[src/rtl/relu_ctrl_pkg.sv]
// Shared types and default sizes for the ReLU array sequencer.
package relu_ctrl_pkg;

    localparam int ARRAY_SIZE = 9;
    localparam int CNT_WIDTH  = 10;
    localparam int ADDR_WIDTH = 10;

    typedef enum logic [1:0] {
        ST_IDLE = 2'd0,
        ST_RUN  = 2'd1,
        ST_DONE = 2'd2
    } state_e;

endpackage

[src/rtl/relu_seq_ctrl_if.sv]
// Job, upstream and downstream handshake signals of the ReLU array sequencer.
import relu_ctrl_pkg::*;

interface relu_seq_ctrl_if;

    logic                  start;
    logic [CNT_WIDTH-1:0]  num_vectors;
    logic [ARRAY_SIZE-1:0] lane_mask;
    logic [ADDR_WIDTH-1:0] base_addr;
    logic                  in_valid;
    logic                  in_ready;
    logic [ARRAY_SIZE-1:0] en;
    logic                  out_valid;
    logic                  out_ready;
    logic [ARRAY_SIZE-1:0] out_lane_valid;
    logic [ADDR_WIDTH-1:0] wr_addr;
    logic                  busy;
    logic                  done;

    // Job source / upstream / downstream side
    modport master (
        output start, num_vectors, lane_mask, base_addr, in_valid, out_ready,
        input  in_ready, en, out_valid, out_lane_valid, wr_addr, busy, done
    );

    // Sequencer side
    modport slave (
        input  start, num_vectors, lane_mask, base_addr, in_valid, out_ready,
        output in_ready, en, out_valid, out_lane_valid, wr_addr, busy, done
    );

endinterface

[src/rtl/beat_counter.sv]
// Loadable down-counter with zero flag; holds at zero rather than wrapping.
module beat_counter #(
    parameter int WIDTH = 10
) (
    input  logic             clk,
    input  logic             reset,
    input  logic             load_i,
    input  logic [WIDTH-1:0] load_val_i,
    input  logic             dec_i,
    output logic [WIDTH-1:0] count_o,
    output logic             zero_o
);

    logic [WIDTH-1:0] count_q, count_d;

    // Load has priority over decrement
    always_comb begin
        count_d = count_q;
        if (load_i) begin
            count_d = load_val_i;
        end else if (dec_i && (count_q != '0)) begin
            count_d = count_q - WIDTH'(1);
        end
    end

    // Count register
    always_ff @(posedge clk) begin
        if (reset) begin
            count_q <= '0;
        end else begin
            count_q <= count_d;
        end
    end

    assign count_o = count_q;
    assign zero_o  = (count_q == '0);

endmodule

[src/rtl/relu_seq_ctrl.sv]
// Sequencer for the lane-parallel ReLU array: converts upstream beats into
// per-lane load strobes and presents the array outputs downstream with an
// incrementing write address. The array registers are the only data stage.
//
//   state   | meaning
//   --------+----------------------------------------------
//   IDLE    | waiting for start; job parameters sampled here
//   RUN     | moving vectors through the array
//   DONE    | one-cycle done pulse, then back to IDLE
import relu_ctrl_pkg::*;

module relu_seq_ctrl (
    input  logic           clk,
    input  logic           reset,
    relu_seq_ctrl_if.slave bus
);

    state_e                state_q, state_d;
    logic [ARRAY_SIZE-1:0] mask_q, mask_d;
    logic [ADDR_WIDTH-1:0] wr_addr_q, wr_addr_d;
    logic                  out_valid_q, out_valid_d;

    logic [CNT_WIDTH-1:0]  in_left, out_left;
    logic                  in_zero, out_zero;
    logic                  job_load, in_ready, in_fire, out_accept, last_accept;
    logic                  unused_cnt;

    assign job_load    = (state_q == ST_IDLE) && bus.start;
    // A new vector may enter only if the array output slot is free or is being drained
    assign in_ready    = (state_q == ST_RUN) && !in_zero && (!out_valid_q || bus.out_ready);
    assign in_fire     = bus.in_valid && in_ready;
    assign out_accept  = out_valid_q && bus.out_ready;
    assign last_accept = out_accept && (out_left == CNT_WIDTH'(1));

    beat_counter #(.WIDTH(CNT_WIDTH)) u_in_left (
        .clk        (clk),
        .reset      (reset),
        .load_i     (job_load),
        .load_val_i (bus.num_vectors),
        .dec_i      (in_fire),
        .count_o    (in_left),
        .zero_o     (in_zero)
    );

    beat_counter #(.WIDTH(CNT_WIDTH)) u_out_left (
        .clk        (clk),
        .reset      (reset),
        .load_i     (job_load),
        .load_val_i (bus.num_vectors),
        .dec_i      (out_accept),
        .count_o    (out_left),
        .zero_o     (out_zero)
    );

    // Only the zero flag of the input counter and the count of the output counter are needed
    assign unused_cnt = ^{in_left, out_zero};

    // Next-state and datapath updates
    always_comb begin
        state_d     = state_q;
        mask_d      = mask_q;
        wr_addr_d   = wr_addr_q;
        out_valid_d = out_valid_q;

        unique case (state_q)
            ST_IDLE: begin
                if (bus.start) begin
                    state_d = (bus.num_vectors == '0) ? ST_DONE : ST_RUN;
                end
            end
            ST_RUN: begin
                if (last_accept) begin
                    state_d = ST_DONE;
                end
            end
            ST_DONE: state_d = ST_IDLE;
            default: state_d = ST_IDLE;
        endcase

        if (job_load) begin
            mask_d    = bus.lane_mask;
            wr_addr_d = bus.base_addr;
        end else if (out_accept) begin
            wr_addr_d = wr_addr_q + ADDR_WIDTH'(1);
        end

        // A fire refills the slot even when the current vector is accepted
        if (in_fire) begin
            out_valid_d = 1'b1;
        end else if (bus.out_ready) begin
            out_valid_d = 1'b0;
        end
    end

    // State and control registers; reset drops any in-flight vector
    always_ff @(posedge clk) begin
        if (reset) begin
            state_q     <= ST_IDLE;
            mask_q      <= '0;
            wr_addr_q   <= '0;
            out_valid_q <= 1'b0;
        end else begin
            state_q     <= state_d;
            mask_q      <= mask_d;
            wr_addr_q   <= wr_addr_d;
            out_valid_q <= out_valid_d;
        end
    end

    assign bus.in_ready       = in_ready;
    assign bus.en             = {ARRAY_SIZE{in_fire}} & mask_q;
    assign bus.out_valid      = out_valid_q;
    assign bus.out_lane_valid = mask_q;
    assign bus.wr_addr        = wr_addr_q;
    assign bus.busy           = (state_q != ST_IDLE);
    assign bus.done           = (state_q == ST_DONE);

endmodule

[src/flat_wrapper.sv]
// flat-port wrapper written by rule: the top's interface ports become plain ports
module relu_seq_ctrl_flat 
  (clk, reset, bus_start, bus_num_vectors, bus_lane_mask, bus_base_addr, bus_in_valid, bus_out_ready, bus_in_ready, bus_en, bus_out_valid, bus_out_lane_valid, bus_wr_addr, bus_busy, bus_done);
  relu_seq_ctrl_if bus_i ();
  input  logic clk;
  input  logic reset;
  input wire logic [$bits(bus_i.start)-1:0] bus_start;
  input wire logic [$bits(bus_i.num_vectors)-1:0] bus_num_vectors;
  input wire logic [$bits(bus_i.lane_mask)-1:0] bus_lane_mask;
  input wire logic [$bits(bus_i.base_addr)-1:0] bus_base_addr;
  input wire logic [$bits(bus_i.in_valid)-1:0] bus_in_valid;
  input wire logic [$bits(bus_i.out_ready)-1:0] bus_out_ready;
  output wire logic [$bits(bus_i.in_ready)-1:0] bus_in_ready;
  output wire logic [$bits(bus_i.en)-1:0] bus_en;
  output wire logic [$bits(bus_i.out_valid)-1:0] bus_out_valid;
  output wire logic [$bits(bus_i.out_lane_valid)-1:0] bus_out_lane_valid;
  output wire logic [$bits(bus_i.wr_addr)-1:0] bus_wr_addr;
  output wire logic [$bits(bus_i.busy)-1:0] bus_busy;
  output wire logic [$bits(bus_i.done)-1:0] bus_done;
  assign bus_i.start = bus_start;
  assign bus_i.num_vectors = bus_num_vectors;
  assign bus_i.lane_mask = bus_lane_mask;
  assign bus_i.base_addr = bus_base_addr;
  assign bus_i.in_valid = bus_in_valid;
  assign bus_i.out_ready = bus_out_ready;
  assign bus_in_ready = bus_i.in_ready;
  assign bus_en = bus_i.en;
  assign bus_out_valid = bus_i.out_valid;
  assign bus_out_lane_valid = bus_i.out_lane_valid;
  assign bus_wr_addr = bus_i.wr_addr;
  assign bus_busy = bus_i.busy;
  assign bus_done = bus_i.done;
  relu_seq_ctrl u_core (.clk(clk), .reset(reset), .bus(bus_i));
endmodule
[config.mk]
export PLATFORM = asap7
export DESIGN_NAME = relu_seq_ctrl_flat
export DESIGN_NICKNAME = d
export VERILOG_FILES = /design/src/rtl/relu_ctrl_pkg.sv /design/src/rtl/relu_seq_ctrl_if.sv /design/src/rtl/beat_counter.sv /design/src/rtl/relu_seq_ctrl.sv /design/src/flat_wrapper.sv
export SDC_FILE = /design/constraint.sdc
export NUM_CORES = 1
export LEC_CHECK = 0
export ABC_AREA = 1
export BUFFER_PORTS_ARGS = -buffer_cell BUFx2_ASAP7_75t_R
export CAP_MARGIN = 20
export CORE_AREA = 2.5 2.5 15.4 15.6
export CORNER = BC
export DETAILED_ROUTE_END_ITERATION = 6
export DIE_AREA = 0 0 17.9 18.1
export PLACE_DENSITY = 0.56
export SLEW_MARGIN = 20
export SYNTH_ARGS = -nofsm -noshare
export SYNTH_HDL_FRONTEND = slang
export SYNTH_SLANG_ARGS = --single-unit
export TNS_END_PERCENT = 100
[constraint.sdc]
# times in ps, capacitances in fF
create_clock -name clk -period 231 [get_ports clk]
set_clock_uncertainty 15 [all_clocks]
set_input_delay 69.3 -clock clk [delete_from_list [all_inputs] [get_ports clk]]
set_output_delay 69.3 -clock clk [all_outputs]
set_load 2 [all_outputs]
Word-level counts from Yosys, hierarchy flattened
Index checks and enable logic that the tools add are counted.
{ "totals": {"register_bits": 42, "latchBits": 0, "ram_bits": 0, "romBits": 0, "in_bits": 34, "n_memories": 0} }
{ "op_classes": {"addsub": 3, "n_mul": 0, "n_div": 0, "n_lt_le_gt_ge": 0, "eq_ne": 5, "shifts": 0, "mux": 12, "bitwise": 1, "n_reduce_logical": 22} }
{ "op_table": {"columns": ["operator", "count"], "rows": [
  ["$mux W10", 6],
  ["$logic_not A10 Y1", 2],
  ["$reduce_bool A10 Y1", 2],
  ["$sub A10 B1 Y10 const B", 2],
  ["$add A10 B1 Y10 const B", 1],
  ["$eq A10 B1 Y1 const B", 1],
  ["$reduce_bool A2 Y1", 5],
  ["$and A9 B9 Y9", 1],
  ["$logic_and A1 B1 Y1", 8],
  ["$mux W2", 3],
  ["$pmux W2 S2", 1],
  ["$eq A2 B1 Y1 const B", 1],
  ["$eq A2 B2 Y1 const B", 1],
  ["$logic_not A1 Y1", 2],
  ["$logic_not A2 Y1", 1],
  ["$mux W1", 2],
  ["$ne A2 B1 Y1 const B", 1],
  ["$ne A2 B2 Y1 const B", 1],
  ["$reduce_and A2 Y1", 1],
  ["$logic_or A1 B1 Y1", 1]
]} }

Logic depth before layout (Yosys ltp)
Gate-level depths: netlist of run 1.
{ "logic_depth": {"word_depth": 8, "depth_mapped": 9, "depth_no_buf": 9} }

By module
Synthesis of run 1 repeated with hierarchy kept, for this count alone.
{ "hier_totals": {"hier_cells": 372, "hier_area_um2": 43.798} }
{ "modules_own_cells": {"columns": ["module", "instances", "cells_each", "area_per_inst_um2"], "rows": [
  ["beat_counter", 2, 100, 11.562],
  ["relu_seq_ctrl", 1, 172, 20.674]
]} }

Worst setup path after synthesis of run 1
Ideal clock, no wire load.
{ "synth_timing": {"path_kind": "flip-flop to output port", "start": "register u_core.u_in_left.count_q[0] (netlist: u_core.u_in_left.count_o[0])", "end": "output bus_en[0]", "t_arrival_ps": 168.5, "required_time_ps": 146.7, "setup_slack_ps": -21.8, "stages_incl_launch_ff": 8, "path_buffers": 1, "cell_sequence": "DFFHQNx1 NAND2x2 NOR2x2 NAND2x2 OAI21x1 NOR2x1 BUFx2 AND2x2"} }
{ "synth_between": {"elab_chain_cells": 6} }
{ "synth_rtl": {"columns": ["item", "line", "text"], "rows": [
  ["start: declaration", "beat_counter.sv:14", "logic [WIDTH-1:0] count_q, count_d;"],
  ["start signal: assignment", "beat_counter.sv:31", "count_q <= count_d;"],
  ["$logic_not A10 Y1", "beat_counter.sv:36", "assign zero_o = (count_q == '0);"],
  ["$logic_not A1 Y1", "relu_seq_ctrl.sv:30", "assign in_ready = (state_q == ST_RUN) && !in_zero && (!out_valid_q || bus.out_ready);"],
  ["$logic_and A1 B1 Y1 (2 in series)", "relu_seq_ctrl.sv:30", null],
  ["$logic_and A1 B1 Y1", "relu_seq_ctrl.sv:31", "assign in_fire = bus.in_valid && in_ready;"],
  ["$and A9 B9 Y9", "relu_seq_ctrl.sv:111", "assign bus.en = {ARRAY_SIZE{in_fire}} & mask_q;"],
  ["end: declaration", "flat_wrapper.sv:14", "output wire logic [$bits(bus_i.en)-1:0] bus_en;"]
]} }
No other way between the ends.

Worst setup path in the final report of run 1
{ "layout_timing": {"start": "register u_core.u_in_left.count_q[3] (netlist: u_core.u_in_left.count_o[3])", "end": "output bus_en[6]"} }
The elaborated chain is that of the path after synthesis.

==> results of run 1 <==
worst reg2reg max path, stage by stage, from the launching register on:
cell and delay [ps]:
DFFHQNx1 43, BUFx3 17, BUFx3 14, AND3x1 32, INVx2 14, BUFx6f 21, OAI21x1 15, BUFx6f 21
OAI21x1 10, AOI21x1 11
layer usage:
metal  global-route usage [%]  routed length [microns]  part of all wire, %
M7                          0                        0                    0
M5                       1.78                       67                  6.4
M6                          0                        0                    0
M3                       6.77                      432                   41
M4                       2.29                      114                   11
M2                       8.76                      427                   41
kinds of logic after synthesis:
logic type,after synthesis,synth area share [%]
AO/OA/AOI/OAI,119,32.5
AND/OR/NAND/NOR,104,24.6
buffers and inverters,77,10.4
flip-flops,42,30.2
XOR/XNOR,6,2.37
synthesized netlist by cell type (5+ instances only):
cell type / instances
AND2x2: 16
OAI21x1: 31
NOR2x1: 21
NAND3x1: 5
BUFx2: 11
INVx1: 55
DFFHQNx1: 42
AOI21x1: 31
AO21x1: 15
AND3x1: 15
NAND2x1: 34
OA21x2: 35
flip-flops by register name (all words and copies together), names as in the netlist:
| register | cells |
|---|---|
| u_core.u_out_left.count_o | 10 |
| u_core.u_in_left.count_o | 10 |
| u_core.state_q | 2 |
| u_core.bus.out_valid | 1 |
| u_core.bus.wr_addr | 10 |
| u_core.bus.out_lane_valid | 9 |
what timing repair did:
item	4_1_cts	5_1_grt
endpoints found under the setup margin	11	10
pin swaps	1	0
setup buffers	7	2
gates resized for setup	14	4
power breakdown:
group          switching, uW  internal (uW)  leakage [uW]
combinational            231            216        0.0250
sequential              29.0            322       0.00678
clock                    101            113      0.000886
cells in the final DEF (no fill, tap or decap), drive strengths merged, types with 4 or more instances in the layout:
master	count
XOR2	4
AOI21	31
INV	60
OA21	35
BUF	120
OAI21	31
NOR2	23
DFFHQN	42
AO21	15
AND3	15
NAND3	5
AND2	17
NAND2	36
final timing paths:
| check | start | endpoint | slack (ps) | cells after the start |
|---|---|---|---|---|
| hold / removal | bus_lane_mask[8] | u_core.bus.out_lane_valid[8] | 23 | 2 |
| hold reg to reg | u_core.bus.wr_addr[8] | u_core.bus.wr_addr[8] | 25 | 1 |
| setup reg to reg | u_core.state_q[0] | u_core.u_in_left.count_o[8] | 9 | 9 |
| setup / recovery | u_core.u_in_left.count_o[3] | bus_en[6] | -45 | 7 |
through the flow:
| step | utilization, % | area, sq um | hold WS, ps | TNS, ps | total power [uW] |
|---|---|---|---|---|---|
| floorplan | - | 40.6 | 22.9 | -130 | 693 |
| global placement | 30.8 | 50.3 | 24.9 | -331 | 788 |
| detailed placement | 30.8 | 50.3 | 25.0 | -357 | 791 |
| CTS | 32.0 | 52.2 | 21.2 | -470 | 1020 |
| global route | 32.3 | 52.6 | 19.6 | -545 | 1050 |
| finish | 32.3 | 52.6 | 23.3 | -435 | 1010 |
area by class of cell:
type,instances,area (sq um)
clock buffers,7,0.977
fillers,802,110
multi-input cells,229,24.2
inverters,59,2.65
repair buffers,113,9.67
well taps,94,2.74
flip-flops and latches,42,12.2
clock inverters,1,0.0729
==> impl_metrics.yaml, run 1 <==
worst_setup_path:
  critical_path.max_stage_delay_ps: 41
  crit_arrival_ps: 192
  start_kind: "flop"
  cpLargestDelayFamily: "simple AND/OR/NAND/NOR gates"
  path_cells: "NAND2x1 -> NOR2x2 -> NAND2x2 -> OAI21x1 -> NOR2x2 -> AND2x2 -> BUFx6f"
  cp_max_fo: 10
  worst_path_most_repeated_cell: "NOR2x2"
  end_kind: "primary output"
  worstPathRequired_ps: 147
  crit_type: "reg -> out"
  critPathBufInv: 1
  cpMaxStageDelayCell: "DFFHQNx1"
drt:
  drcViolationCount: 0
  firstDrtPassIters: 2
  routed_wl_microns: 1040
  drt-initial-drc-count: 70
  vias: 3263
  ant_nets: 0
  wl_per_cell_microns: 1.91
  vias_per_cell: 5.99
pwr:
  leakage_uw: 0.0327
  p_per_area_nw_per_um2: 19200
  ir_drop_mv: 3.37
synthesis:
  synth_fp_nets: 382
  synth_cells: 348
  yosys_register_bits: 42
  synth_ff_type: "DFFHQNx1"
  synth_top_cell_by_area: "DFFHQNx1"
  synthArstFlopShare_pct: 0
  synth.distinct_cells: 28
  yosysWarningCount: 1
  ys_seq_area_share_pct: 30.2
  synth_area_sq_um: 40.6
  synth_area_leaders: "DFFHQNx1 30%, AOI21x1 8.9%, OAI21x1 8.9%"
  yosysTopAreaCellShare_pct: 30.2
  syn_avg_cell_area_sq_um: 0.117
sta:
  hold_viol: 0
  maxSlewViolCount: 0
  finalCritPeriodShare_pct: 120
  rsz0062_at_grt: "true"
  slew_headroom_pct: 80.0
  period_minus_slack_ps: 276
  clock.fmax_mhz: 3620
  setup_violations: 10
  tightest_slew_ps: 64.1
  worst_slack_ps: -45.4
grt:
  grt_pass1_wl_microns: 1630
  track_usage_pct: 3.97
  grt_max_degree: 27
  first_global_vias: 3112
  grt_overflow: 0
final_layout:
  final_nets: 484
  layout.cells.non_filler: 545
  syn2layout_area_growth_pct: 29.6
  layout-drive-gt1-share_pct: 42.8
  n_antenna_cell: 0
floorplanning:
  die_h_microns: 18.1
  core-area_sq_um: 163
  start_util_pct: 24.9
  rows: 47
  io_pins: 66
  die_area_sq_um: 324
  die_w_microns: 17.9
clock_tree:
  htree_levels: 2
  cts_tree: "done"
  cts.sinks: 42
  ctsLongestPathBuffers: 2
  numCtsBuffers: 5
  insertion_delay_ps: 44
  cts_root_buffer: "BUFx4"
  hold_buffers: 0
  clk_pin_slew_ps: 20
place:
  place.gp.congestion: 0.527
  pre_cts_slack_ps: -33.3
  dp_hpwl_microns: 849
  port_buffers: 65
  place_inst: 529
outcome:
  violations: "negative setup slack"
  outcome: "finished, violations left"
min_path:
  hold_class: "in -> reg"
run:
  cap_violations: 0
Note: power is estimated with default switching activity, not from simulation.
==> run 2, diff against run 1 <==
--- a/config.mk
+++ b/config.mk
@@ -8,11 +8,13 @@
 export ABC_AREA = 1
 export BUFFER_PORTS_ARGS = -buffer_cell BUFx2_ASAP7_75t_R
 export CAP_MARGIN = 20
+export CELL_PAD_IN_SITES_DETAIL_PLACEMENT = 0
+export CELL_PAD_IN_SITES_GLOBAL_PLACEMENT = 1
 export CORE_AREA = 2.5 2.5 15.4 15.6
 export CORNER = BC
 export DETAILED_ROUTE_END_ITERATION = 6
 export DIE_AREA = 0 0 17.9 18.1
-export PLACE_DENSITY = 0.56
+export PLACE_DENSITY = 0.66
 export SLEW_MARGIN = 20
 export SYNTH_ARGS = -nofsm -noshare
 export SYNTH_HDL_FRONTEND = slang
==> impl_metrics.yaml, run 2 (same netlist as run 1, synthesis figures left out) <==
drt:
  wl_m3_microns: 440
  wl_per_cell_microns: 1.94
  firstDrtPassIters: 4
  route.m4.wl_microns: 117
  drt-initial-drc-count: 25
  drcViolationCount: 0
  vias: 3243
  routed_wl_microns: 1060
  wl_m2_microns: 437
  ant_nets: 0
  vias_per_cell: 5.96
pwr:
  p_per_area_nw_per_um2: 18400
  leakage_uw: 0.0321
  ir_drop_mv: 3.10
place:
  place_area_sq_um: 50.5
  place_inst: 532
  port_buffers: 65
  place.gp.congestion: 0.528
  dp_hpwl_microns: 865
final_layout:
  n_antenna_cell: 0
  n_fill_cell: 787
  layout-drive-gt1-share_pct: 42.7
  finalInstanceArea_sq_um: 52.1
  layout.cells.non_filler: 544
  final_cell_mix: "55 x BUFx2, 54 x INVx1, 51 x BUFx3, 42 x DFFHQNx1, 35 x OA21x2"
  final_common_cell: "BUFx2"
  final_nets: 484
  syn2layout_area_growth_pct: 28.3
worst_setup_path:
  end_kind: "primary output"
  cp_max_fo: 10
  worstPathRequired_ps: 147
  crit_type: "reg -> out"
  r2r_slack_ps: 19
  crit_arrival_ps: 192
  start_kind: "flop"
sta:
  maxSlewViolCount: 0
  slew_headroom_pct: 84.6
  tightest_slew_ps: 49.4
  setup_violations: 10
  whs_ps: 23.9
  worst_slack_ps: -45.7
  finalCritPeriodShare_pct: 120
  rsz0062_at_grt: "true"
  period_minus_slack_ps: 277
  clock.fmax_mhz: 3610
  hold_viol: 0
clock_tree:
  ctsLongestPathBuffers: 2
  hold_buffers: 0
  cts_tree: "done"
  cts_root_buffer: "BUFx4"
  insertion_delay_ps: 44
  clk_pin_slew_ps: 21
  cts.sinks: 42
  htree_levels: 2
  numCtsBuffers: 5
floorplanning:
  start_util_pct: 24.9
  die_area_sq_um: 324
  io_pins: 66
  core-area_sq_um: 163
  rows: 47
  die_h_microns: 18.1
  die_w_microns: 17.9
grt:
  grt_overflow: 0
  grt_pass1_wl_microns: 1640
  track_usage_pct: 4.04
  first_global_vias: 3144
  grt_max_degree: 27
outcome:
  violations: "negative setup slack"
  outcome: "finished, violations left"
min_path:
  hold_class: "in -> reg"
run:
  cap_violations: 0
run 2: cell count changes in the layout (fill, tap and decap cells not counted):
cell,delta
BUFx12,-2
BUFx3,+3
BUFx4f,+1
BUFx6f,-3
run 2: final timing paths:
path | from | endpoint | cells after the start
setup reg to reg | u_core.u_in_left.count_o[2] | u_core.u_in_left.count_o[1] | 10
hold / removal | bus_base_addr[9] | u_core.bus.wr_addr[9] | 3
setup / recovery | u_core.u_in_left.count_o[3] | bus_en[1] | 7
hold reg to reg | u_core.bus.wr_addr[8] | u_core.bus.wr_addr[8] | 1
run 2: what timing repair did:
| action | in CTS | in global routing |
|---|---|---|
| pin swaps | 1 | 0 |
| resized for setup | 13 | 2 |
| setup buffers | 4 | 2 |
| setup endpoints to repair | 11 | 11 |
run 2: routing by layer:
| metal | vias to the layer above | GRT usage (%) | part of all wire (%) |
|---|---|---|---|
| M7 | - | 0 | 0 |
| M6 | 0 | 0 | 0 |
| M5 | 0 | 1.66 | 5.9 |
| M4 | 41 | 2.43 | 11 |
| M3 | 138 | 6.99 | 42 |
| M2 | 1735 | 8.82 | 41 |
| M1 | 1329 | - | - |
run 2: critical path, cell delays in order, from the launching register on:
cell and delay, ps:
DFFHQNx1 41, NAND2x1 19, NOR2x2 15, NAND2x2 11, OAI21x1 12, NOR2x2 18
AND2x2 17, BUFx2 15
run 2: area by class of cell:
type | instances | area [sq um] | area share (%)
Timing Repair Buffer | 113 | 9.49 | 18.2
Tap cell | 94 | 2.74 | 5.26
Inverter | 59 | 2.65 | 5.10
Multi-Input combinational cell | 229 | 24.2 | 46.6
Clock buffer | 6 | 0.627 | 1.20
Clock inverter | 1 | 0.0729 | 0.140
Sequential cell | 42 | 12.2 | 23.5
run 2: report_power, final:
part	internal [uW]	total, uW	leakage [uW]	switching, uW
logic	213	445	0.0248	232
registers	322	350	0.00678	27.8
clock network	64.9	162	0.000516	97.5
run 2: per-stage QoR:
stage	utilization (%)	total power (uW)	setup TNS (ps)	worst slack (ps)
2_1_floorplan	-	693	-130	-14.5
3_3_place_gp	31.0	792	-268	-28.3
3_5_place_dp	31.0	795	-285	-29.2
4_1_cts	31.8	964	-464	-49.2
5_1_grt	31.9	995	-530	-55.5
6_report	31.9	957	-432	-45.7
